Note: the PDK is modified. The flow below ran on ASAP7 with modified .lib files, in which the cells' delays, pin capacitances and power were randomly rescaled. The results are therefore not those of the original ASAP7. The other PDK files (.lef, .gds, wire RC) are unchanged.

**src/rtl/lif_pkg.sv**
```systemverilog
// Shared types and helpers for the time-multiplexed LIF neuron array.
package lif_pkg;

  localparam int STATE_W = 8;

  typedef enum logic [1:0] {
    ST_IDLE   = 2'd0,
    ST_UPDATE = 2'd1,
    ST_DONE   = 2'd2
  } fsm_state_t;

  // Clamp a one-bit-wider sum back into the 8-bit range.
  function automatic logic [STATE_W-1:0] sat255(input logic [STATE_W:0] x);
    return x[STATE_W] ? {STATE_W{1'b1}} : x[STATE_W-1:0];
  endfunction

endpackage

```
**src/rtl/lif_update_core.sv**
```systemverilog
// Combinational single-neuron LIF step with adaptive threshold.
module lif_update_core
  import lif_pkg::*;
#(
  parameter int THRESHOLD_INC = 2,
  parameter int THRESHOLD_DEC = 1,
  parameter int THRESHOLD_MIN = 16
) (
  input  logic [STATE_W-1:0] i_s,
  input  logic [STATE_W-1:0] i_t,
  input  logic [STATE_W-1:0] i_c,
  output logic [STATE_W-1:0] o_s_next,
  output logic [STATE_W-1:0] o_t_next,
  output logic               o_spike
);

  logic [STATE_W-1:0] w_t_inc;
  logic [STATE_W-1:0] w_s_charge;
  logic [STATE_W-1:0] w_s_leak;

  assign o_spike    = (i_s >= i_t);
  assign w_t_inc    = sat255({1'b0, i_t} + (STATE_W+1)'(THRESHOLD_INC));
  assign w_s_charge = sat255({1'b0, i_c} + {2'b00, i_s[STATE_W-1:1]});
  assign w_s_leak   = i_s - {3'b000, i_s[STATE_W-1:3]};

  always_comb begin
    o_s_next = i_s;
    o_t_next = i_t;
    if (o_spike) begin
      o_s_next = '0;
      o_t_next = w_t_inc;
    end else begin
      o_s_next = (i_c != '0) ? w_s_charge : w_s_leak;
      // Threshold only decays while it sits above the floor.
      if (i_t > STATE_W'(THRESHOLD_MIN)) o_t_next = i_t - STATE_W'(THRESHOLD_DEC);
    end
  end

endmodule

```
**src/rtl/lif_array_scheduler.sv**
```systemverilog
// Sweeps N_NEURONS virtual LIF neurons through one shared update core per tick,
// queueing spiking addresses into a small AER FIFO.
//   state     | meaning
//   ST_IDLE   | waiting for tick_i
//   ST_UPDATE | updating neuron r_idx, stalls while a spike cannot be queued
//   ST_DONE   | one-cycle done_o pulse, then back to idle
module lif_array_scheduler
  import lif_pkg::*;
#(
  parameter int N_NEURONS     = 8,
  parameter int ADDR_W        = 3,
  parameter int THRESHOLD     = 32,
  parameter int THRESHOLD_INC = 2,
  parameter int THRESHOLD_DEC = 1,
  parameter int THRESHOLD_MIN = 16,
  parameter int FIFO_DEPTH    = 4
) (
  input  logic              clk_i,
  input  logic              rst_ni,
  input  logic              tick_i,
  input  logic              cur_valid_i,
  output logic              cur_ready_o,
  input  logic [ADDR_W-1:0] cur_addr_i,
  input  logic [7:0]        cur_i,
  output logic              spk_valid_o,
  input  logic              spk_ready_i,
  output logic [ADDR_W-1:0] spk_addr_o,
  output logic              busy_o,
  output logic              done_o,
  output logic              overrun_o
);

  localparam int CNT_W = $clog2(FIFO_DEPTH + 1);
  localparam int PTR_W = $clog2(FIFO_DEPTH);
  localparam logic [ADDR_W-1:0] LAST_IDX = ADDR_W'(N_NEURONS - 1);

  logic [STATE_W-1:0] r_state  [N_NEURONS];
  logic [STATE_W-1:0] r_thr    [N_NEURONS];
  logic [STATE_W-1:0] r_curbuf [N_NEURONS];

  fsm_state_t        r_fsm, w_fsm_next;
  logic [ADDR_W-1:0] r_idx, w_idx_next;

  logic [ADDR_W-1:0] r_fifo [FIFO_DEPTH];
  logic [PTR_W-1:0]  r_wr_ptr, r_rd_ptr;
  logic [CNT_W-1:0]  r_cnt;

  logic r_cur_ready;
  logic r_overrun;

  logic [STATE_W-1:0] w_s_next, w_t_next;
  logic               w_spike;
  logic               w_wr, w_pop, w_full, w_in_update, w_stall, w_commit, w_push;

  lif_update_core #(
    .THRESHOLD_INC(THRESHOLD_INC),
    .THRESHOLD_DEC(THRESHOLD_DEC),
    .THRESHOLD_MIN(THRESHOLD_MIN)
  ) u_core (
    .i_s      (r_state[r_idx]),
    .i_t      (r_thr[r_idx]),
    .i_c      (r_curbuf[r_idx]),
    .o_s_next (w_s_next),
    .o_t_next (w_t_next),
    .o_spike  (w_spike)
  );

  assign w_wr        = cur_valid_i & r_cur_ready;
  assign w_pop       = (r_cnt != '0) & spk_ready_i;
  assign w_full      = (r_cnt == CNT_W'(FIFO_DEPTH));
  assign w_in_update = (r_fsm == ST_UPDATE);
  // A pop in the same cycle frees the slot the spike needs.
  assign w_stall     = w_in_update & w_spike & w_full & ~w_pop;
  assign w_commit    = w_in_update & ~w_stall;
  assign w_push      = w_commit & w_spike;

  always_comb begin
    w_fsm_next = r_fsm;
    w_idx_next = r_idx;
    case (r_fsm)
      ST_IDLE: begin
        if (tick_i) begin
          w_fsm_next = ST_UPDATE;
          w_idx_next = '0;
        end
      end
      ST_UPDATE: begin
        if (w_commit) begin
          if (r_idx == LAST_IDX) w_fsm_next = ST_DONE;
          else                   w_idx_next = r_idx + 1'b1;
        end
      end
      ST_DONE: w_fsm_next = ST_IDLE;
      default: w_fsm_next = ST_IDLE;
    endcase
  end

  always_ff @(posedge clk_i or negedge rst_ni) begin
    if (!rst_ni) begin
      r_fsm       <= ST_IDLE;
      r_idx       <= '0;
      r_cur_ready <= 1'b0;
      r_overrun   <= 1'b0;
    end else begin
      r_fsm       <= w_fsm_next;
      r_idx       <= w_idx_next;
      r_cur_ready <= 1'b1;
      if (tick_i && (r_fsm != ST_IDLE)) r_overrun <= 1'b1;
    end
  end

  always_ff @(posedge clk_i or negedge rst_ni) begin
    if (!rst_ni) begin
      for (int i = 0; i < N_NEURONS; i++) begin
        r_state[i]  <= '0;
        r_thr[i]    <= STATE_W'(THRESHOLD);
        r_curbuf[i] <= '0;
      end
    end else begin
      for (int i = 0; i < N_NEURONS; i++) begin
        if (w_commit && (r_idx == ADDR_W'(i))) begin
          r_state[i]  <= w_s_next;
          r_thr[i]    <= w_t_next;
          // A write landing on the neuron being committed starts the next accumulation.
          r_curbuf[i] <= (w_wr && (cur_addr_i == ADDR_W'(i))) ? cur_i : '0;
        end else if (w_wr && (cur_addr_i == ADDR_W'(i))) begin
          r_curbuf[i] <= sat255({1'b0, r_curbuf[i]} + {1'b0, cur_i});
        end
      end
    end
  end

  always_ff @(posedge clk_i or negedge rst_ni) begin
    if (!rst_ni) begin
      for (int i = 0; i < FIFO_DEPTH; i++) r_fifo[i] <= '0;
      r_wr_ptr <= '0;
      r_rd_ptr <= '0;
      r_cnt    <= '0;
    end else begin
      if (w_push) begin
        r_fifo[r_wr_ptr] <= r_idx;
        r_wr_ptr         <= r_wr_ptr + 1'b1;
      end
      if (w_pop) r_rd_ptr <= r_rd_ptr + 1'b1;
      case ({w_push, w_pop})
        2'b10:   r_cnt <= r_cnt + 1'b1;
        2'b01:   r_cnt <= r_cnt - 1'b1;
        default: r_cnt <= r_cnt;
      endcase
    end
  end

  assign cur_ready_o = r_cur_ready;
  assign spk_valid_o = (r_cnt != '0);
  assign spk_addr_o  = r_fifo[r_rd_ptr];
  assign busy_o      = (r_fsm != ST_IDLE);
  assign done_o      = (r_fsm == ST_DONE);
  assign overrun_o   = r_overrun;

endmodule
```
**config.mk**
```make
export PLATFORM = asap7
export DESIGN_NAME = lif_array_scheduler
export DESIGN_NICKNAME = d
export VERILOG_FILES = /design/src/rtl/lif_pkg.sv /design/src/rtl/lif_update_core.sv /design/src/rtl/lif_array_scheduler.sv
export SDC_FILE = /design/constraint.sdc
export NUM_CORES = 1
export LEC_CHECK = 0
export BUFFER_PORTS_ARGS = -buffer_cell BUFx2_ASAP7_75t_R
export CAP_MARGIN = 20
export CORE_UTILIZATION = 40
export CORNER = TC
export CTS_BUF_LIST = BUFx4_ASAP7_75t_R BUFx8_ASAP7_75t_R
export CTS_CLUSTER_DIAMETER = 40
export DETAILED_ROUTE_END_ITERATION = 10
export HOLD_SLACK_MARGIN = 15.0
export PLACE_DENSITY = 0.59
export SLEW_MARGIN = 0
export SYNTH_ARGS = -nofsm -noshare
export SYNTH_HDL_FRONTEND = slang
export SYNTH_HIERARCHICAL = 1
export SYNTH_MINIMUM_KEEP_SIZE = 0
export SYNTH_SLANG_ARGS = --single-unit
export TC_NLDM_LIB_FILES = /design/modified/asap7sc7p5t_AO_RVT_TT_nldm_211120.lib /design/modified/asap7sc7p5t_INVBUF_RVT_TT_nldm_220122.lib /design/modified/asap7sc7p5t_OA_RVT_TT_nldm_211120.lib /design/modified/asap7sc7p5t_SIMPLE_RVT_TT_nldm_211120.lib /design/modified/asap7sc7p5t_SEQ_RVT_TT_nldm_220123.lib
```
**constraint.sdc**
```tcl
# times in ps, capacitances in fF
create_clock -name clk_i -period 740 [get_ports clk_i]
set_input_delay 148 -clock clk_i [delete_from_list [all_inputs] [get_ports clk_i]]
set_output_delay 148 -clock clk_i [all_outputs]
set_load 1 [all_outputs]
```
**asap7_excerpts/config.mk**
```make
# Some lines of asap7/config.mk
# A value set with ?= is a default, which the design's own settings replace.
export DONT_USE_CELLS          = *x1p*_ASAP7* *xp*_ASAP7*
export DONT_USE_CELLS          += SDF* ICG*
export MIN_ROUTING_LAYER       ?= M2
export MIN_CLK_ROUTING_LAYER   ?= M4
export MAX_ROUTING_LAYER       ?= M7
```
**asap7_excerpts/tech.lef**
```lef
# Some lines of asap7/lef/asap7_tech_1x_201209.lef
LAYER M1
  TYPE ROUTING ;
  DIRECTION VERTICAL ;
  PITCH 0.036 ;
  WIDTH 0.018 ;
END M1
LAYER M2
  TYPE ROUTING ;
  DIRECTION HORIZONTAL ;
  WIDTH 0.018 ;
  PITCH 0.045 0.036 ;
END M2
LAYER M3
  TYPE ROUTING ;
  DIRECTION VERTICAL ;
  PITCH 0.036 ;
  WIDTH 0.018 ;
END M3
LAYER M4
  TYPE ROUTING ;
  DIRECTION HORIZONTAL ;
  PITCH 0.048 ;
  WIDTH 0.024 ;
END M4
LAYER M5
  TYPE ROUTING ;
  DIRECTION VERTICAL ;
  PITCH 0.048 ;
  WIDTH 0.024 ;
END M5
LAYER M6
  TYPE ROUTING ;
  DIRECTION HORIZONTAL ;
  PITCH 0.064 ;
  WIDTH 0.032 ;
END M6
LAYER M7
  TYPE ROUTING ;
  DIRECTION VERTICAL ;
  PITCH 0.064 ;
  WIDTH 0.032 ;
  TYPE ROUTING ;
  DIRECTION VERTICAL ;
END M7
# Some lines of asap7/lef/asap7sc7p5t_28_R_1x_220121a.lef
SITE asap7sc7p5t
  CLASS CORE ;
  SIZE 0.054 BY 0.270 ;
END asap7sc7p5t
```
**asap7_excerpts/setRC.tcl**
```tcl
# Some lines of asap7/setRC.tcl
# Resistance in kohm and capacitance in fF, per um of wire. Final timing uses extracted values instead.
set_layer_rc -layer M2 -resistance 4.62311E-02 -capacitance 1.84542E-01
set_layer_rc -layer M3 -resistance 3.63251E-02 -capacitance 1.53955E-01
set_layer_rc -layer M4 -resistance 2.03083E-02 -capacitance 1.89434E-01
set_layer_rc -layer M5 -resistance 1.93005E-02 -capacitance 1.71593E-01
set_layer_rc -layer M6 -resistance 1.18619E-02 -capacitance 1.76146E-01
set_layer_rc -layer M7 -resistance 1.25311E-02 -capacitance 1.47030E-01
set_wire_rc -signal -resistance 3.23151E-02 -capacitance 1.73323E-01
set_wire_rc -clock -resistance 5.13971E-02 -capacitance 1.44549E-01
```
**asap7_excerpts/modified/cells.lib**
```liberty
/* Modified .lib (not the original ASAP7 values) */
/* Excerpt of the modified library that the flow read. Cells: for some kinds of gate, the type with
   the most total area after synthesis (run 1). It also covers part of the worst setup path after
   synthesis (run 1). Delay tables are given for some arcs of that path, cut to the rows and columns
   near its slews and loads. Where several tables fit an arc's edges, the slowest sets its delay;
   tables that set no delay on this path are left out. The other tables are samples, cut to their
   first index points. Units and nominal conditions, the same in each file, are given once.
   Everything else is left out. */
/* /design/modified/asap7sc7p5t_AO_RVT_TT_nldm_211120.lib (modified) */
library (asap7sc7p5t_AO_RVT_TT_nldm_211120) {
  delay_model : table_lookup;
  capacitive_load_unit (1,ff);
  leakage_power_unit : "1pW";
  time_unit : "1ps";
  voltage_unit : "1V";
  input_threshold_pct_fall : 50;
  input_threshold_pct_rise : 50;
  nom_voltage : 0.7;
  output_threshold_pct_fall : 50;
  output_threshold_pct_rise : 50;
  slew_lower_threshold_pct_fall : 10;
  slew_lower_threshold_pct_rise : 10;
  slew_upper_threshold_pct_fall : 90;
  slew_upper_threshold_pct_rise : 90;
  lu_table_template (delay_template_7x7_x1) {
    variable_1 : input_net_transition;
    variable_2 : total_output_net_capacitance;
  }
  power_lut_template (power_template_7x7_x1) {
    variable_1 : input_transition_time;
    variable_2 : total_output_net_capacitance;
  }
  cell (AO21x1_ASAP7_75t_R) {
    area : 0.08748;
    leakage_power () {
      value : 70.3731;
    }
    pin (Y) {
      direction : output;
      function : "(A1 * A2) + (B)";
      max_capacitance : 46.08;
      internal_power () {
        related_pin : "B";
        when : "(!A1 * !A2)";
        rise_power (power_template_7x7_x1) {
          index_1 ("5, 10");
          index_2 ("0.72, 1.44, 2.88");
          values ( \
            "0.191026, 0.198688, 0.204961", \
            "0.183164, 0.190393, 0.196896" \
          );
        }
      }
    }
    pin (A1) {
      direction : input;
      capacitance : 0.45038;
      rise_capacitance : 0.45038;
      fall_capacitance : 0.443458;
    }
    pin (A2) {
      direction : input;
      capacitance : 0.461716;
      rise_capacitance : 0.461716;
      fall_capacitance : 0.461384;
    }
    pin (B) {
      direction : input;
      capacitance : 0.462297;
      rise_capacitance : 0.457253;
      fall_capacitance : 0.462297;
    }
  }
  cell (AO32x1_ASAP7_75t_R) {
    area : 0.11664;
    pin (Y) {
      direction : output;
      function : "(A1 * A2 * A3) + (B1 * B2)";
      max_capacitance : 46.08;
      timing () {
        related_pin : "B1";
        timing_sense : positive_unate;
        timing_type : combinational;
        when : "(A1 * A2 * !A3 * B2)";
        cell_rise (delay_template_7x7_x1) {
          index_1 ("10, 20");
          index_2 ("0.72, 1.44");
          values ( \
            "33.1806, 38.5625", \
            "37.3902, 42.7258" \
          );
        }
      }
    }
    pin (A1) {
      direction : input;
      capacitance : 0.406943;
      rise_capacitance : 0.403794;
      fall_capacitance : 0.406943;
    }
    pin (A2) {
      direction : input;
      capacitance : 0.337666;
      rise_capacitance : 0.337666;
      fall_capacitance : 0.334677;
    }
    pin (A3) {
      direction : input;
      capacitance : 0.376915;
      rise_capacitance : 0.376915;
      fall_capacitance : 0.373451;
    }
    pin (B1) {
      direction : input;
      capacitance : 0.358871;
      rise_capacitance : 0.358871;
      fall_capacitance : 0.35886;
    }
    pin (B2) {
      direction : input;
      capacitance : 0.324918;
      rise_capacitance : 0.324918;
      fall_capacitance : 0.320334;
    }
  }
}
/* /design/modified/asap7sc7p5t_INVBUF_RVT_TT_nldm_220122.lib (modified) */
library (asap7sc7p5t_INVBUF_RVT_TT_nldm_211120) {
  lu_table_template (delay_template_7x7_x1) {
    variable_1 : input_net_transition;
    variable_2 : total_output_net_capacitance;
  }
  cell (BUFx2_ASAP7_75t_R) {
    area : 0.0729;
    leakage_power () {
      value : 98.2267;
    }
    pin (Y) {
      direction : output;
      function : "A";
      max_capacitance : 92.16;
      timing () {
        related_pin : "A";
        timing_sense : positive_unate;
        timing_type : combinational;
        cell_fall (delay_template_7x7_x1) {
          index_1 ("5, 10, 20");
          index_2 ("1.44, 2.88, 5.76, 11.52");
          values ( \
            "17.7302, 20.657, 25.7093, 35.0004", \
            "19.3481, 22.2957, 27.3486, 36.6401", \
            "22.8809, 25.7463, 30.7349, 40.1244" \
          );
        }
      }
    }
    pin (A) {
      direction : input;
      capacitance : 0.539622;
      rise_capacitance : 0.539622;
      fall_capacitance : 0.539572;
    }
  }
  cell (INVx1_ASAP7_75t_R) {
    area : 0.04374;
    leakage_power () {
      value : 38.8807;
    }
    pin (Y) {
      direction : output;
      function : "!A";
      max_capacitance : 46.08;
    }
    pin (A) {
      direction : input;
      capacitance : 0.52074;
      rise_capacitance : 0.52074;
      fall_capacitance : 0.520503;
    }
  }
  cell (INVx4_ASAP7_75t_R) {
    area : 0.08748;
    pin (Y) {
      direction : output;
      function : "!A";
      max_capacitance : 184.32;
      timing () {
        related_pin : "A";
        timing_sense : negative_unate;
        timing_type : combinational;
        cell_rise (delay_template_7x7_x1) {
          index_1 ("10, 20, 40, 80");
          index_2 ("2.88, 5.76, 11.52");
          values ( \
            "9.12491, 12.3198, 18.583", \
            "12.1443, 16.2951, 22.8491", \
            "16.3109, 22.0251, 30.5512", \
            "21.9449, 29.7764, 41.6768" \
          );
        }
      }
    }
    pin (A) {
      direction : input;
      capacitance : 1.96262;
      rise_capacitance : 1.96232;
      fall_capacitance : 1.96262;
    }
  }
}
/* /design/modified/asap7sc7p5t_OA_RVT_TT_nldm_211120.lib (modified) */
library (asap7sc7p5t_OA_RVT_TT_nldm_211120) {
  lu_table_template (delay_template_7x7_x1) {
    variable_1 : input_net_transition;
    variable_2 : total_output_net_capacitance;
  }
  cell (OA211x2_ASAP7_75t_R) {
    area : 0.11664;
    leakage_power () {
      value : 125.172;
    }
    pin (Y) {
      direction : output;
      function : "(A1 * B * C) + (A2 * B * C)";
      max_capacitance : 92.16;
    }
    pin (A1) {
      direction : input;
      capacitance : 0.458806;
      rise_capacitance : 0.454136;
      fall_capacitance : 0.458806;
    }
    pin (A2) {
      direction : input;
      capacitance : 0.485894;
      rise_capacitance : 0.485652;
      fall_capacitance : 0.485894;
    }
    pin (B) {
      direction : input;
      capacitance : 0.370183;
      rise_capacitance : 0.370183;
      fall_capacitance : 0.364296;
    }
    pin (C) {
      direction : input;
      capacitance : 0.380187;
      rise_capacitance : 0.380187;
      fall_capacitance : 0.372105;
    }
  }
  cell (OAI21x1_ASAP7_75t_R) {
    area : 0.11664;
    pin (Y) {
      direction : output;
      function : "(!A1 * !A2) + (!B)";
      max_capacitance : 46.08;
      timing () {
        related_pin : "B";
        timing_sense : negative_unate;
        timing_type : combinational;
        when : "(!A1 * A2)";
        cell_fall (delay_template_7x7_x1) {
          index_1 ("20, 40");
          index_2 ("0.72, 1.44, 2.88, 5.76");
          values ( \
            "11.1762, 13.5057, 17.4357, 24.809", \
            "14.3807, 17.4992, 22.5563, 30.9461" \
          );
        }
      }
    }
    pin (A1) {
      direction : input;
      capacitance : 1.04566;
      rise_capacitance : 1.04566;
      fall_capacitance : 1.03123;
    }
    pin (A2) {
      direction : input;
      capacitance : 0.895347;
      rise_capacitance : 0.895347;
      fall_capacitance : 0.895277;
    }
    pin (B) {
      direction : input;
      capacitance : 1.17565;
      rise_capacitance : 1.17364;
      fall_capacitance : 1.17565;
    }
  }
}
/* /design/modified/asap7sc7p5t_SIMPLE_RVT_TT_nldm_211120.lib (modified) */
library (asap7sc7p5t_SIMPLE_RVT_TT_nldm_211120) {
  lu_table_template (delay_template_7x7_x1) {
    variable_1 : input_net_transition;
    variable_2 : total_output_net_capacitance;
  }
  power_lut_template (power_template_7x7_x1) {
    variable_1 : input_transition_time;
    variable_2 : total_output_net_capacitance;
  }
  cell (AND2x2_ASAP7_75t_R) {
    area : 0.08748;
    leakage_power () {
      value : 91.3695;
    }
    pin (Y) {
      direction : output;
      function : "(A * B)";
      max_capacitance : 92.16;
      timing () {
        related_pin : "A";
        timing_sense : positive_unate;
        timing_type : combinational;
        cell_fall (delay_template_7x7_x1) {
          index_1 ("20, 40, 80");
          index_2 ("1.44, 2.88");
          values ( \
            "41.9423, 47.077", \
            "52.8993, 58.1818", \
            "69.3158, 74.988" \
          );
        }
      }
    }
    pin (A) {
      direction : input;
      capacitance : 0.492993;
      rise_capacitance : 0.492993;
      fall_capacitance : 0.479505;
    }
    pin (B) {
      direction : input;
      capacitance : 0.536848;
      rise_capacitance : 0.536546;
      fall_capacitance : 0.536848;
    }
  }
  cell (MAJx2_ASAP7_75t_R) {
    area : 0.13122;
    leakage_power () {
      value : 216.305;
    }
    pin (Y) {
      direction : output;
      function : "(A * B) + (A * C) + (B * C)";
      max_capacitance : 92.16;
      timing () {
        related_pin : "A";
        timing_sense : positive_unate;
        timing_type : combinational;
        cell_rise (delay_template_7x7_x1) {
          index_1 ("5, 10, 20");
          index_2 ("1.44, 2.88, 5.76");
          values ( \
            "19.6258, 23.1084, 29.0215", \
            "20.9618, 24.4374, 30.3502", \
            "23.8913, 27.3533, 33.2654" \
          );
        }
      }
    }
    pin (A) {
      direction : input;
      capacitance : 0.466142;
      rise_capacitance : 0.465858;
      fall_capacitance : 0.466142;
    }
    pin (B) {
      direction : input;
      capacitance : 0.879614;
      rise_capacitance : 0.872641;
      fall_capacitance : 0.879614;
    }
    pin (C) {
      direction : input;
      capacitance : 0.748028;
      rise_capacitance : 0.748028;
      fall_capacitance : 0.747379;
    }
  }
  cell (NAND2x1_ASAP7_75t_R) {
    area : 0.08748;
    leakage_power () {
      value : 62.9525;
    }
    pin (Y) {
      direction : output;
      function : "(!A) + (!B)";
      max_capacitance : 46.08;
      timing () {
        related_pin : "A";
        timing_sense : negative_unate;
        timing_type : combinational;
        cell_rise (delay_template_7x7_x1) {
          index_1 ("10, 20, 40");
          index_2 ("0.72, 1.44, 2.88");
          values ( \
            "18.9852, 23.7918, 32.8384", \
            "24.7286, 29.4446, 38.6033", \
            "33.4905, 39.7529, 50.468" \
          );
        }
      }
    }
    pin (A) {
      direction : input;
      capacitance : 0.70303;
      rise_capacitance : 0.70303;
      fall_capacitance : 0.677319;
    }
    pin (B) {
      direction : input;
      capacitance : 0.703135;
      rise_capacitance : 0.702079;
      fall_capacitance : 0.703135;
    }
  }
  cell (NOR2x1_ASAP7_75t_R) {
    area : 0.08748;
    leakage_power () {
      value : 68.9328;
    }
    pin (Y) {
      direction : output;
      function : "(!A * !B)";
      max_capacitance : 46.08;
      timing () {
        related_pin : "A";
        timing_sense : negative_unate;
        timing_type : combinational;
        cell_rise (delay_template_7x7_x1) {
          index_1 ("5, 10, 20");
          index_2 ("0.72, 1.44");
          values ( \
            "12.4398, 16.2004", \
            "14.4552, 18.2454", \
            "17.655, 21.8725" \
          );
        }
      }
      internal_power () {
        related_pin : "B";
        rise_power (power_template_7x7_x1) {
          index_1 ("5, 10, 20");
          index_2 ("0.72, 1.44");
          values ( \
            "0.435635, 0.444172", \
            "0.421823, 0.43496", \
            "0.41234, 0.41934" \
          );
        }
      }
    }
    pin (A) {
      direction : input;
      capacitance : 0.730993;
      rise_capacitance : 0.703532;
      fall_capacitance : 0.730993;
    }
    pin (B) {
      direction : input;
      capacitance : 0.742541;
      rise_capacitance : 0.742541;
      fall_capacitance : 0.740738;
    }
  }
  cell (OR3x1_ASAP7_75t_R) {
    area : 0.08748;
    leakage_power () {
      value : 60.2598;
    }
    pin (Y) {
      direction : output;
      function : "(A) + (B) + (C)";
      max_capacitance : 46.08;
    }
    pin (A) {
      direction : input;
      capacitance : 0.532358;
      rise_capacitance : 0.532358;
      fall_capacitance : 0.530471;
    }
    pin (B) {
      direction : input;
      capacitance : 0.497756;
      rise_capacitance : 0.487569;
      fall_capacitance : 0.497756;
    }
    pin (C) {
      direction : input;
      capacitance : 0.498013;
      rise_capacitance : 0.486876;
      fall_capacitance : 0.498013;
    }
  }
  cell (OR4x1_ASAP7_75t_R) {
    area : 0.10206;
    pin (Y) {
      direction : output;
      function : "(A) + (B) + (C) + (D)";
      max_capacitance : 46.08;
      timing () {
        related_pin : "C";
        timing_sense : positive_unate;
        timing_type : combinational;
        cell_rise (delay_template_7x7_x1) {
          index_1 ("40, 80");
          index_2 ("0.72, 1.44");
          values ( \
            "24.6817, 27.9312", \
            "30.9549, 34.155" \
          );
        }
      }
    }
    pin (A) {
      direction : input;
      capacitance : 0.536558;
      rise_capacitance : 0.536558;
      fall_capacitance : 0.533248;
    }
    pin (B) {
      direction : input;
      capacitance : 0.496669;
      rise_capacitance : 0.486967;
      fall_capacitance : 0.496669;
    }
    pin (C) {
      direction : input;
      capacitance : 0.492999;
      rise_capacitance : 0.483326;
      fall_capacitance : 0.492999;
    }
    pin (D) {
      direction : input;
      capacitance : 0.510509;
      rise_capacitance : 0.499313;
      fall_capacitance : 0.510509;
    }
  }
  cell (TIEHIx1_ASAP7_75t_R) {
    area : 0.04374;
    leakage_power () {
      value : 0.613783;
    }
    pin (H) {
      direction : output;
      function : "1";
    }
  }
  cell (XNOR2x2_ASAP7_75t_R) {
    area : 0.16038;
    leakage_power () {
      value : 295.671;
    }
    pin (Y) {
      direction : output;
      function : "(A * B) + (!A * !B)";
      max_capacitance : 92.16;
      timing () {
        related_pin : "A";
        timing_sense : positive_unate;
        timing_type : combinational;
        when : "B";
        cell_rise (delay_template_7x7_x1) {
          index_1 ("5, 10");
          index_2 ("1.44, 2.88");
          values ( \
            "25.6957, 30.0322", \
            "27.0505, 31.3865" \
          );
        }
      }
    }
    pin (A) {
      direction : input;
      capacitance : 0.758671;
      rise_capacitance : 0.755347;
      fall_capacitance : 0.758671;
    }
    pin (B) {
      direction : input;
      capacitance : 0.733471;
      rise_capacitance : 0.733471;
      fall_capacitance : 0.651901;
    }
  }
}
/* /design/modified/asap7sc7p5t_SEQ_RVT_TT_nldm_220123.lib (modified) */
library (asap7sc7p5t_SEQ_RVT_TT_nldm_220123) {
  lu_table_template (delay_template_7x7) {
    variable_1 : input_net_transition;
    variable_2 : total_output_net_capacitance;
  }
  power_lut_template (passive_power_template_7x1) {
    variable_1 : input_transition_time;
  }
  cell (DFFASRHQNx1_ASAP7_75t_R) {
    area : 0.37908;
    leakage_power () {
      value : 262.585;
    }
    pin (QN) {
      direction : output;
      function : "IQN";
      max_capacitance : 46.08;
      timing () {
        related_pin : "CLK";
        timing_sense : non_unate;
        timing_type : rising_edge;
        cell_fall (delay_template_7x7) {
          index_1 ("5, 10");
          index_2 ("0.72, 1.44, 2.88");
          values ( \
            "81.0903, 90.1062, 104.185", \
            "83.7431, 92.7797, 106.865" \
          );
        }
      }
    }
    pin (CLK) {
      direction : input;
      capacitance : 0.337916;
      rise_capacitance : 0.337916;
      fall_capacitance : 0.3366;
      internal_power () {
        when : "(!D * !RESETN * !SETN * !QN)";
        rise_power (passive_power_template_7x1) {
          index_1 ("5, 10");
          values ( \
            "0.37916, 0.375033" \
          );
        }
      }
    }
    pin (D) {
      direction : input;
      capacitance : 0.410026;
      rise_capacitance : 0.410026;
      fall_capacitance : 0.407891;
    }
    pin (RESETN) {
      direction : input;
      capacitance : 0.540047;
      rise_capacitance : 0.540047;
      fall_capacitance : 0.538247;
    }
    pin (SETN) {
      direction : input;
      capacitance : 0.787999;
      rise_capacitance : 0.786385;
      fall_capacitance : 0.787999;
    }
    ff (IQN,IQNN) {
      clear : "!SETN";
      clocked_on : "CLK";
      next_state : "!D";
      preset : "!RESETN";
    }
  }
}
```
Results with the modified .lib:
# Word level (Yosys, flattened, before mapping)
# Index checks and enable logic that the tools add are counted.
# word_totals
ff_bits	218
wordCells	191
# op_classes
add_sub_neg	17
order_cmp	6
eq_ne	23
muxes	62
bitwise_logic	12
reduce_logical	36
# ops
operator	n
two-way mux 8 bit	44
adder 8 x 8 -> 9 bit	8
binary-select mux 8 bit (select 3 bit)	3
equality test 3 bit (second input constant)	9
nonzero test 2 bit	11
logical AND 1 bit	18
two-way mux 3 bit	6
bitwise mux 12 bit	1
equality test 3 x 2 -> 1 bit (second input constant)	4
one-hot mux 3 bit (2 select lines)	2
adder 8 x 2 -> 9 bit (second input constant)	1
adder 8 x 7 -> 9 bit	1
greater-or-equal comparator 8 bit	1
greater-than comparator 8 x 5 -> 1 bit (second input constant)	1
nonzero test 8 bit	1
subtractor 8 x 1 -> 8 bit (second input constant)	1
subtractor 8 x 5 -> 8 bit	1
bitwise AND 1 bit	7
adder 3 x 1 -> 3 bit (second input constant)	2
binary-select mux 3 bit (select 2 bit)	1
demux 3 bit (select 2 bit)	1
equality test 3 x 1 -> 1 bit (second input constant)	2
greater-or-equal comparator 3 bit (second input constant)	2
logical NOT 3 bit	2
17 further kinds	26

# Depth between registers and ports, before layout
# Gate-level depths: netlist (run 1).
# logic_depth
ltp_word	13
depth_mapped	25
depth_no_buf	18

# Cells and area by module
# The synthesis (run 1) kept the hierarchy.
# by_module_without_submodules
module	n_inst	cells_per_inst	area_each_um2	seq_area_each_um2
lif_array_scheduler	1	1683	225.451	82.639
lif_update_core	1	168	18.750	0.000

# Worst setup path after synthesis (run 1)
# No wires, ideal clock.
# synth_path
path_kind	flip-flop to flip-flop
from	reg r_idx[1]
to	reg r_curbuf[20] (netlist name)
setup_time_ps	28.4
arrival_time_ps	793.0
t_required_ps	711.6
setup_slack_ps	-81.4
stages_incl_launch_ff	23
path_buffers	5
period_less_slack_ps	821.4
cell_sequence	DFFASRHQNx1 > BUFx3 > BUFx2 > AND2x2 > AO21x1 > OA222x2 > AND2x2 > AOI21x1 > INVx1 > NAND2x1 > AND3x1 > OAI21x1 > AND2x4 > INVx4 > BUFx6f > AND5x2 > OR4x1 > BUFx3 > AND3x1 > AO21x1 > AO221x1 > AO32x1 > BUFx3
# synth_via
elab_chain_cells	12
# synth_rtl
item	line_no	source
start: declaration	lif_array_scheduler.sv:42	logic [ADDR_W-1:0] r_idx, w_idx_next;
start signal: assignment	lif_array_scheduler.sv:106	r_idx <= w_idx_next;
inverter 3 -> 4 bit (not written as such) (*)	lif_array_scheduler.sv:60, lif_array_scheduler.sv:61	
binary-select mux 8 bit (select 3 bit) (on tied branches)	lif_array_scheduler.sv:60, lif_array_scheduler.sv:61	
two-way mux 8 bit (on tied branches) (2 in a row)	lif_array_scheduler.sv:60, lif_array_scheduler.sv:61	
greater-or-equal comparator 8 bit (*)	lif_update_core.sv:21	assign o_spike = (i_s >= i_t);
via w_spike	lif_array_scheduler.sv:52	logic w_spike;
bitwise AND 1 bit (*) (3 in a row)	lif_array_scheduler.sv:73	assign w_stall = w_in_update & w_spike & w_full & ~w_pop;
inverter 1 bit (*)	lif_array_scheduler.sv:74	assign w_commit = w_in_update & ~w_stall;
bitwise AND 1 bit (*)	lif_array_scheduler.sv:74	
logical AND 1 bit (*)	lif_array_scheduler.sv:121	if (w_commit && (r_idx == ADDR_W'(i))) begin
two-way mux 8 bit or nonzero test 2 bit (tied branches)	n/a	
end signal: indexed assignment	lif_array_scheduler.sv:125	r_curbuf[i] <= (w_wr && (cur_addr_i == ADDR_W'(i))) ? cur_i : '0;
end signal: indexed assignment	lif_array_scheduler.sv:127	r_curbuf[i] <= sat255({1'b0, r_curbuf[i]} + {1'b0, cur_i});
end: declaration	lif_array_scheduler.sv:39	logic [STATE_W-1:0] r_curbuf [N_NEURONS];
# Mark *: on every way through the listed nets, which the timed path passes. The rest lies on a longest branch. The select of a mux whose other input is x is not followed.
# A chain may end at the register's enable or synchronous reset.

# Final worst setup path (run 1)
# layout_path
from	reg r_idx[1]
to	reg r_curbuf[7] (netlist name)
# Same word-level chain as after synthesis.

# Use of the excerpt's cells after synthesis (run 1)
# synth_cells_by_type
lib_cell	n	area_um2
DFFASRHQNx1	218	82.639
AO21x1	256	22.395
NOR2x1	163	14.259
BUFx2	160	11.664
OA211x2	94	10.964
XNOR2x2	63	10.104
NAND2x1	108	9.448
AND2x2	105	9.185
MAJx2	50	6.561
INVx1	123	5.380
OR3x1	51	4.461
AO32x1	34	3.966
OAI21x1	21	2.449
OR4x1	23	2.347
INVx4	1	0.087
TIEHIx1	1	0.044
types not in the excerpt (36)	380	48.245
total	1851	244.200

# Worst setup path after synthesis (run 1), arc by arc
# No wires, ideal clock.
# synth_path_start
path_kind	flip-flop to flip-flop
launch_clk_at_ps	0.0
# synth_arcs
lib_cell	pins	edges	input_slew_ps	fanout	load_fF	cell_delay_ps
DFFASRHQNx1	CLK to QN	rise to fall	0.0	2	1.10	83.2
BUFx3	A to Y	fall to fall	38.3	10	6.31	33.1
BUFx2	A to Y	fall to fall	18.6	10	4.92	28.8
AND2x2	A to Y	fall to fall	20.2	1	0.46	38.5
AO21x1	B to Y	fall to fall	12.9	1	0.51	29.8
OA222x2	C1 to Y	fall to fall	12.7	1	0.54	28.3
AND2x2	B to Y	fall to fall	9.5	1	0.92	32.0
AOI21x1	B to Y	fall to rise	13.8	6	4.25	36.7
INVx1	A to Y	rise to fall	59.2	3	1.56	23.2
NAND2x1	A to Y	fall to rise	25.9	2	1.74	34.5
AND3x1	B to Y	rise to rise	39.6	1	1.17	53.8
OAI21x1	B to Y	rise to fall	28.5	4	2.67	19.0
AND2x4	A to Y	fall to fall	23.0	6	4.56	45.5
INVx4	A to Y	fall to rise	21.2	2	1.59	10.5
BUFx6f	A to Y	rise to rise	10.9	12	7.37	19.5
AND5x2	D to Y	rise to rise	14.5	10	4.84	81.7
OR4x1	C to Y	rise to rise	53.1	1	0.64	26.4
BUFx3	A to Y	rise to rise	11.6	10	4.65	21.7
AND3x1	B to Y	rise to rise	17.2	1	0.46	40.2
AO21x1	B to Y	rise to rise	19.0	1	0.42	23.0
AO221x1	B1 to Y	rise to rise	11.9	1	0.36	31.6
AO32x1	B1 to Y	rise to rise	15.2	1	0.64	34.7
BUFx3	A to Y	rise to rise	18.1	1	0.41	17.4
# synth_path_end
arrival_time_ps	793.0
t_required_ps	711.6
setup_slack_ps	-81.4

Results with the modified .lib:
==> impl_metrics.csv, run 1 <==
group,metric,value,unit
place,place_area,261.4,sq um
sta,fmax,1.289,GHz
clock_network,clock_path_buffers,3,
clock_network,htree_levels,1,
detailed_routing,first_pass_iters,4,
detailed_routing,routed-wl-m4,683,microns
power,powerDensity,15350,nW/um^2
global_route,grt-ovfl-total,0,
detailed_routing,antenna_left,0,
place,dp_slack,-46.22,ps
run,cap_violations,0,
logic_synthesis,ys_seq_area_share,33.84,%
floorplanning,die_w,26.71,microns
logic_synthesis,ys_seq_elements,218,
critical_path,cp_data_required_time,817,ps
min_path,hold_path_class,"input pin to async pin",
finish,area_growth,17.53,%
sta,hold_viol,0,
global_route,grt_pass1_wl,9626,microns
detailed_routing,vias,19630,
detailed_routing,wl_per_cell,2.885,microns
power,irDropWorstVdd,6.731,mV
place,port_buffers,23,
sta,period_minus_slack,776.0,ps
detailed_routing,routed_wl,6785,microns
logic_synthesis,synth.cell_area,244.2,sq um
finish,postLayoutCellArea,287.0,sq um
finish,post-route-util,47.33,%
detailed_routing,vias_per_cell,8.346,
floorplanning,core,606.3,sq um
logic_synthesis,ys_warn_count,33,
power,p_leak,173.3,nW
detailed_routing,drt_iter0_drc,661,
outcome,violations,"setup timing",
detailed_routing,m2_length,2569,microns
critical_path,endpoint_kind,"flop",
critical_path,worst-path-max-fanout,8,
clock_network,clock-root-buffer,"BUFx8",
sta,finalSetupViolations,159,
floorplanning,io_pins,24,
finish,num_antenna_cells,0,
clock_network,clk_pin_slew,15,ps
global_route,grtUsageTotal,10.69,%
power,p_total,0.004405,W
sta,period_share,104.9,%
floorplanning,initial_utilization,40.27,%
critical_path,worstSetupPathType,"flop to flop",
sta,slew_headroom,34.63,%
finish,drive_gt1_share,42.12,%
critical_path,startpoint_type,"flop",
floorplanning,dieArea,713.3,sq um
clock_network,cts_tree,"done",
finish,nNetsFinal,2174,
logic_synthesis,synth_area_per_cell,0.1319,sq um
place,place.gp.congestion,0.6019,
sta,rsz0062_at_grt,"true",
sta,tightest_slew,209.2,ps
global_route,grt_pass1_vias,16730,
outcome,run_status,"complete, but fails checks",
floorplanning,die_y,26.71,microns
critical_path,crit_arrival,853,ps
detailed_routing,drc_errors,0,
critical_path,r2r_cells,20,
clock_network,numClockSinks,218,
sta,skew,10.07,ps
logic_synthesis,async_reset_ff_share,100.0,%
sta,worst_slack,-36.01,ps
logic_synthesis,synth_cell_type_count,52,
clock_network,numCtsBuffers,28,
logic_synthesis,syn_inst,1851,
place,hpwl,4405,microns
clock_network,insertion_delay,87,ps
detailed_routing,dr_wl_m3,3414,microns
detailed_routing,routed.top_layer,"M5",
sta,final_max_slew_viol_count,0,
global_route,grt_max_degree,104,
logic_synthesis,synthFlopType,"DFFASRHQNx1",
floorplanning,rows,91,
==> synth_stat cells (3+ instances only) <==
cell type      n  area (sq um)
AND2x2       105         9.185
AND2x4         6        0.8748
AND3x1        35         3.062
AND4x1        14         1.429
AND5x1         7        0.8165
AO21x1       256         22.39
AO21x2         3        0.3062
AO221x1       27         3.937
AO22x1        15         1.968
AO32x1        34         3.966
AOI211x1      12         2.100
AOI21x1       24         2.799
AOI22x1        4        0.5832
BUFx2        160         11.66
BUFx3         19         1.662
DFFASRHQNx1  218         82.64
FAx1          10         2.041
INVx1        123         5.380
INVx2          6        0.3499
MAJx2         50         6.561
NAND2x1      108         9.448
NOR2x1       163         14.26
NOR3x1         5        0.8019
OA211x2       94         10.96
OA21x2        78         7.961
OA221x2        4        0.9331
OA222x2       17         2.974
OA22x2        28         4.082
OAI21x1       21         2.449
OAI22x1        3        0.4374
OR2x2         14         1.225
OR3x1         51         4.461
OR4x1         23         2.347
OR5x1          4        0.4666
XNOR2x1        4        0.6998
XNOR2x2       63         10.10
XOR2x2        24         3.849
==> report_power, final <==
| part | total [W] | internal (W) | switching (W) | leakage (nW) |
|---|---|---|---|---|
| Combinational | 0.00315 | 0.00201 | 0.00113 | 134 |
| Clock | 0.000299 | 0.000177 | 0.000122 | 6.35 |
| Sequential | 0.000961 | 0.000805 | 0.000155 | 33.1 |
==> cells by family after synthesis <==
kind of cell	after synthesis	share of synthesized area, %
xor gates and xnor gates	91	6.000
buffers and inverters	313	8.114
adders and majority gates	60	3.523
and+or+nand+nor	544	20.39
AOI/OAI and AO/OA	624	28.12
DFF	218	33.84
other	1	0.01791
==> metrics by stage <==
step | hold WS, ps | TNS [ps] | instances
floorplan | 90.30 | -2956 | 2069
global placement | 94.18 | -3873 | 2232
detailed placement | 93.11 | -4409 | 2232
CTS | 60.64 | -1460 | 2319
global route | 52.73 | -5651 | 2352
finish | 51.75 | -2845 | 2352
==> cell usage in the layout, fill, tap and decap left out, drive strengths merged, types with 28 or more instances in the layout <==
cell type and count:
TIEHI 219, OA21 78, AO21 259, XNOR2 67
OR3 51, AND2 111, NAND2 109, NOR2 163
OA22 28, MAJ 50, BUF 269, AO221 28
DFFASRHQN 218, AND3 37, INV 144, OA211 94
AO32 34
==> what timing repair did <==
action                                  4_1_cts  5_1_grt
hold buffers                                  0        0
pin swaps                                    42       39
endpoints found under the setup margin      160      200
gates resized for setup                     101      148
cloned                                        8       13
setup buffers                                29       26
==> cell type report <==
type                       count  area, sq um
clock buffer                  37        5.817
clock inverter                15        1.181
fill                        3001        319.3
inverter                     130        5.934
multi-input combinational   1319        150.0
sequential                   218        82.64
tap                          182        5.307
tie                          219        9.579
timing repair buffer         232        26.58
==> metal layers <==
layer	global-route usage, %	up-vias
M5	1.231	0
M6	0	0
M2	26.70	11390
M1	-	6837
M3	22.30	1285
M7	0	-
M4	1.685	119
==> state kept, by name (all words and copies together) (netlist names), 2 cells and up <==
signal / flops
r_curbuf: 64
r_state: 64
r_thr: 64
r_fifo: 12
r_cnt: 3
r_idx: 3
r_fsm: 2
r_rd_ptr: 2
r_wr_ptr: 2
==> worst max-delay path, stage by stage (launching register included) <==
cell	delay, ps
DFFASRHQNx1	108
BUFx3	38
BUFx12f	23
AND2x4	32
AO21x1	30
OA222x2	28
AND2x4	31
AOI21x1	23
XNOR2x2	44
AND3x1	30
OAI21x1	12
AND2x4	41
INVx4	10
AND5x2	65
BUFx3	29
OR4x1	49
BUFx3	30
OA21x2	24
AND2x2	33
AO32x1	41
OR4x1	39
==> worst paths after layout <==
| path | start | to | slack [ps] |
|---|---|---|---|
| hold reg to reg | r_fifo[11]$_DFFE_PN0P_ | r_fifo[11]$_DFFE_PN0P_ | 94 |
| max in group asynchronous | rst_ni | r_thr[13]$_DFFE_PN1P_ | 491 |
| setup reg to reg | r_idx[1]$_DFFE_PN0P_ | r_curbuf[7]$_DFFE_PN0P_ | -36 |
| hold / removal | rst_ni | r_thr[11]$_DFFE_PN0P_ | 52 |
| setup / recovery | r_idx[1]$_DFFE_PN0P_ | r_curbuf[7]$_DFFE_PN0P_ | -36 |
| min in group clk_i | tick_i | overrun_o$_DFFE_PN0P_ | 84 |
No activity file was read; power rests on OpenSTA's default activity.
==> run 2: changes to the inputs <==
- CORE_ASPECT_RATIO: unset -> 0.75
- PLACE_DENSITY: 0.59 -> 0.57
- clock period: 740 -> 800 ps (I/O delays scaled with it)
Results with the modified .lib:
==> run 2 against run 1 <==
The run now ends clean; clock power shrank 20%; design area shrank 8.3%; utilization down 3.4 points; fmax fell by 0.77%; routed wire length shrank 7.6%; non-clock buffer count is 112 lower; hold slack improved by 19 ps; global-route usage is 0.48 points lower; register-to-register slack better by 54 ps; critical path type unchanged; largest power group unchanged.
==> impl_metrics.csv, run 2 (synthesized netlist as in run 1, its figures left out) <==
group,metric,value,unit
clock_network,clock-root-buffer,"BUFx8",
clock_network,numCtsBuffers,25,
global_route,grt_pass1_wl,9337,microns
floorplanning,io_pins,24,
sta,tightest_slew,266.5,ps
detailed_routing,routed_wl,6271,microns
sta,fmax,1.279,GHz
outcome,run_status,"finished clean",
critical_path,crit_arrival,832,ps
power,p_leak,143.4,nW
finish,final_common_cell,"AO21x1",
critical_path,critPathSlowestCell,"DFFASRHQNx1",
critical_path,reg2reg_slack,18,ps
detailed_routing,wl_per_cell,2.793,microns
clock_network,ctsHoldBuffers,0,
place,place.gp.congestion,0.5933,
critical_path,cpPeakStageDelay,101,ps
critical_path,r2r_cells,20,
sta,rsz0062_at_grt,"false",
clock_network,cts_tree,"done",
sta,skew,6.984,ps
sta,period_share,97.75,%
sta,slew_headroom,16.72,%
sta,finalSetupViolations,0,
global_route,grt-ovfl-total,0,
critical_path,worst-path-max-fanout,16,
sta,tns,0,ps
global_route,grt_pass1_vias,16200,
detailed_routing,antenna_left,0,
floorplanning,rows,78,
finish,drive_gt1_share,32.80,%
finish,post-route-util,43.93,%
finish,most-common-layout-cells,"256 x AO21x1, 219 x TIEHIx1, 218 x DFFASRHQNx1",
floorplanning,die_y,23.40,microns
power,powerDensity,14030,nW/um^2
detailed_routing,first_pass_iters,4,
critical_path,cp-startpoint,"r_idx[1]$_DFFE_PN0P_",
floorplanning,core,599.3,sq um
critical_path,endpoint,"r_curbuf[18]$_DFFE_PN0P_",
sta,period_minus_slack,782.0,ps
finish,area_growth,7.803,%
detailed_routing,vias_per_cell,8.401,
critical_path,worstReg2RegStart,"r_idx[1]$_DFFE_PN0P_",
detailed_routing,vias,18860,
detailed_routing,drc_errors,0,
global_route,grtUsageTotal,10.21,%
detailed_routing,drt_iter0_drc,534,
clock_network,insertion_delay,82,ps
floorplanning,dieArea,714.3,sq um
floorplanning,die_w,30.53,microns
clock_network,clk_pin_slew,14,ps
finish,num_antenna_cells,0,
run,cap_violations,0,
critical_path,worstSetupPathType,"flop to flop",
min_path,hold_path_class,"input pin to async pin",
place,port_buffers,23,
power,irDropWorstVdd,6.503,mV
critical_path,cp_data_required_time,850,ps
sta,final_max_slew_viol_count,0,
sta,hold_viol,0,
power,p_total,0.003695,W
place,hpwl,4312,microns
clock_network,clock_path_buffers,3,
critical_path,cp.depth,20,
finish,top_regs,"r_curbuf (64), r_state (64), r_thr (64)",
global_route,grt_max_degree,89,
critical_path,critical_path.top_delay_family,"simple AND/OR/NAND/NOR gates",
critical_path,startpoint_type,"flop",
floorplanning,initial_utilization,40.75,%
critical_path,crit_chain,"BUFx6f -> BUFx6f -> AND2x2 -> AO21x1 -> OA222x2 -> AND2x2 -> AOI21x1 -> INVx1 -> OA211x2 -> AOI211x1 -> OAI21x1 -> AND2x4 -> INVx4 -> AND5x2 -> BUFx3 -> OR4x1 -> AND3x1 -> AO21x1 -> AO221x1 -> AO32x1",
clock_network,numClockSinks,218,
critical_path,endpoint_kind,"flop",
critical_path,reg2reg_to,"r_curbuf[18]$_DFFE_PN0P_",
critical_path,cp_num_buf_inv,5,
clock_network,htree_levels,1,
finish,nNetsFinal,2059,
run 2: metal layers:
layer	vias up	GRT usage [%]	wire, microns
M3	1314	18.75	2794
M2	10870	27.54	2670
M4	78	2.787	722
M1	6600	-	-
M6	0	0	0
M7	-	0	0
M5	0	1.111	84
run 2: worst min-delay path by stage:
stage / start / cells past startpoint / slack [ps] / end
after floorplan: r_fifo[11]$_DFFE_PN0P_ / 2 / 90 / r_fifo[11]$_DFFE_PN0P_
after global placement: r_fifo[11]$_DFFE_PN0P_ / 2 / 94 / r_fifo[11]$_DFFE_PN0P_
after detailed placement: r_fifo[11]$_DFFE_PN0P_ / 2 / 94 / r_fifo[11]$_DFFE_PN0P_
after CTS: rst_ni / 1 / 73 / r_curbuf[5]$_DFFE_PN0P_
after global routing: rst_ni / 1 / 68 / r_curbuf[5]$_DFFE_PN0P_
final: rst_ni / 1 / 71 / r_curbuf[5]$_DFFE_PN0P_
run 2: per-stage QoR:
step                std cells  instance area, sq um  hold WS [ps]  setup slack, ps
detailed placement       2190                 256.3         93.90           -4.228
floorplan                2069                 254.0         90.30          0.07078
finish                   2245                 263.3         70.69            17.99
CTS                      2233                 261.9         73.18            1.909
global route             2245                 263.3         67.89           0.1368
global placement         2190                 256.3         93.95            2.818
run 2: worst register-to-register path, stage delays in order (launching register included):
cell and delay, ps:
DFFASRHQNx1 101, BUFx6f 32, BUFx6f 29, AND2x2 42, AO21x1 31, OA222x2 29, AND2x2 32, AOI21x1 25
INVx1 20, OA211x2 35, AOI211x1 25, OAI21x1 16, AND2x4 39, INVx4 12, AND5x2 89, BUFx3 32
OR4x1 27, AND3x1 45, AO21x1 25, AO221x1 33, AO32x1 34
run 2: area by class of cell:
class / instances / area, sq um
clock buffer: 28 / 4.680
clock inverter: 15 / 0.9040
fill: 3029 / 336.1
inverter: 130 / 5.890
multi-input combinational: 1319 / 142.1
sequential: 218 / 82.64
tap: 196 / 5.715
tie: 219 / 9.579
timing repair buffer: 120 / 11.74
run 2: timing repair:
action | 4_1_cts | 5_1_grt
pin swaps | 1 | 8
setup endpoints to repair | 2 | 112
resized for setup | 0 | 11
setup buffers | 0 | 12
run 2: power by group:
group / switching, W / internal (W) / leakage (nW)
combinational: 0.000963 / 0.00162 / 105
clock: 0.000104 / 0.000134 / 5.18
sequential: 0.000128 / 0.000744 / 33.1
==> run 3: changes to the inputs <==
- CELL_PAD_IN_SITES_DETAIL_PLACEMENT: unset -> 2
- CELL_PAD_IN_SITES_GLOBAL_PLACEMENT: unset -> 2
- PLACE_DENSITY: 0.57 -> 0.77
Results with the modified .lib:
==> run 3 against run 2 <==
The flow now finishes with violations (slew limit); fmax down 0.64%; sequential share of layout area down 0.44 points; routed wire length up 15%.
==> impl_metrics.csv, run 3 (synthesized netlist as in run 1, its figures left out) <==
group,metric,value,unit
finish,top_regs,"r_curbuf (64), r_state (64), r_thr (64)",
global_route,grt-ovfl-total,0,
place,place_inst,2203,
critical_path,reg2reg_slack,13,ps
detailed_routing,wl_per_cell,3.180,microns
finish,post-route-util,44.56,%
sta,fmax,1.271,GHz
place,place.gp.congestion,0.5816,
detailed_routing,drt_iter0_drc,529,
sta,tns,0,ps
finish,postLayoutCellArea,267.0,sq um
floorplanning,io_pins,24,
detailed_routing,drc_errors,0,
global_route,grt_pass1_vias,17620,
finish,num_antenna_cells,0,
sta,skew,7.958,ps
critical_path,crit_arrival,839,ps
outcome,run_status,"complete, but fails checks",
detailed_routing,first_pass_iters,4,
finish,multi_input_area,142.9,sq um
min_path,hold_path_class,"input pin to async pin",
sta,final_max_slew_viol_count,73,
critical_path,cp-startpoint,"r_idx[1]$_DFFE_PN0P_",
place,place_area,257.3,sq um
finish,nFillCells,3757,
clock_network,htree_levels,1,
power,irDropWorstVdd,5.705,mV
finish,drive_gt1_share,33.77,%
power,p_leak,147.4,nW
floorplanning,die_w,30.53,microns
sta,hold_viol,0,
detailed_routing,routed_wl,7226,microns
floorplanning,die_y,23.40,microns
clock_network,cts_tree,"done",
floorplanning,initial_utilization,40.75,%
sta,period_share,98.38,%
finish,nNetsFinal,2084,
clock_network,insertion_delay,84,ps
clock_network,clock_path_buffers,3,
floorplanning,core,599.3,sq um
clock_network,numClockSinks,218,
critical_path,worstSetupPathType,"flop to flop",
critical_path,reg2reg_to,"r_curbuf[23]$_DFFE_PN0P_",
critical_path,cp_data_required_time,852,ps
power,p_total,0.003815,W
critical_path,critPathSlowestCell,"DFFASRHQNx1",
global_route,grtUsageTotal,11.66,%
power,powerDensity,14290,nW/um^2
detailed_routing,antenna_left,0,
sta,slew_headroom,-39.27,%
critical_path,startpoint_type,"flop",
place,port_buffers,23,
global_route,grt_pass1_wl,10590,microns
critical_path,worst-path-max-fanout,8,
run,cap_violations,0,
finish,most-common-layout-cells,"256 x AO21x1, 219 x TIEHIx1, 218 x DFFASRHQNx1",
sta,period_minus_slack,787.0,ps
floorplanning,dieArea,714.3,sq um
floorplanning,rows,78,
sta,tightest_slew,445.7,ps
place,hpwl,5000,microns
clock_network,clock-root-buffer,"BUFx8",
critical_path,endpoint_kind,"flop",
detailed_routing,vias_per_cell,8.434,
sta,finalSetupViolations,0,
finish,final_common_cell,"AO21x1",
finish,area_growth,9.350,%
critical_path,worstReg2RegStart,"r_idx[1]$_DFFE_PN0P_",
critical_path,crit_chain,"BUFx3 -> BUFx3 -> BUFx6f -> AND2x4 -> AO21x1 -> OA22x2 -> OA211x2 -> NOR2x2 -> XNOR2x1 -> OA211x2 -> AND3x1 -> OAI21x1 -> AND2x4 -> INVx4 -> AND5x2 -> BUFx3 -> OR4x1 -> BUFx3 -> AND3x1 -> NAND2x1 -> AND5x1 -> OAI21x1",
outcome,violations,"slew limit",
global_route,grt_max_degree,120,
detailed_routing,vias,19160,
finish,final_cells,2272,
critical_path,cpPeakStageDelay,88,ps
finish,seq_area,82.64,sq um
clock_network,clk_pin_slew,14,ps
critical_path,r2r_cells,22,
critical_path,cp_common_cell,"BUFx3",
clock_network,numCtsBuffers,26,
[run 3: timing repair]
action                     CTS  global route
pin swaps                    2            16
setup buffers                2            18
setup endpoints to repair   22           127
hold buffers                 0             0
resized for setup            2            32
cloned                       0             5
[run 3: layer usage]
layer	wire length (microns)	share of wire [%]	GRT usage, %
M2	3116	43	31.57
M3	3309	46	22.25
M4	709	9.8	2.002
M5	91	1.3	1.173
M6	0	0	0
M7	0	0	0
[run 3: area by class of cell]
| cell class | instances | area share, % |
|---|---|---|
| Timing Repair Buffer | 144 | 5.329 |
| Inverter | 130 | 2.211 |
| Clock inverter | 14 | 0.2948 |
| Sequential cell | 218 | 30.95 |
| Multi-Input combinational cell | 1319 | 53.53 |
| Tie cell | 219 | 3.587 |
| Clock buffer | 32 | 1.960 |
| Tap cell | 196 | 2.140 |
[run 3: worst max-delay path by stage]
stage,to,depth (start not counted)
2_1_floorplan,r_curbuf[18]$_DFFE_PN0P_,22
3_5_place_dp,r_thr[33]$_DFFE_PN0P_,21
3_3_place_gp,r_thr[33]$_DFFE_PN0P_,21
4_1_cts,r_curbuf[58]$_DFFE_PN0P_,21
6_report,r_curbuf[23]$_DFFE_PN0P_,22
5_1_grt,r_curbuf[23]$_DFFE_PN0P_,22
[run 3: where the power goes]
part	internal (W)	switching, W	leakage, nW	total [W]
clock	0.000146	0.000107	5.58	0.000254
sequential	0.000745	0.000132	33.1	0.000877
combinational	0.00167	0.00102	109	0.00268
total	0.00256	0.00126	147	0.00382
[run 3: through the flow]
stage	setup slack [ps]	hold WS (ps)
finish	12.98	68.68
global route	-5.393	66.15
CTS	0.6553	67.47
detailed placement	-6.278	95.24
global placement	4.579	93.65
floorplan	0.07078	90.30
[run 3: worst max-delay path, delay by kind of cell, from the launching register on]
kind	cells	cell delay [ps]
and+or+nand+nor	9	358
AOI/OAI and AO/OA	6	143
buffers and inverters	6	136
DFF	1	88
xor gates and xnor gates	1	26
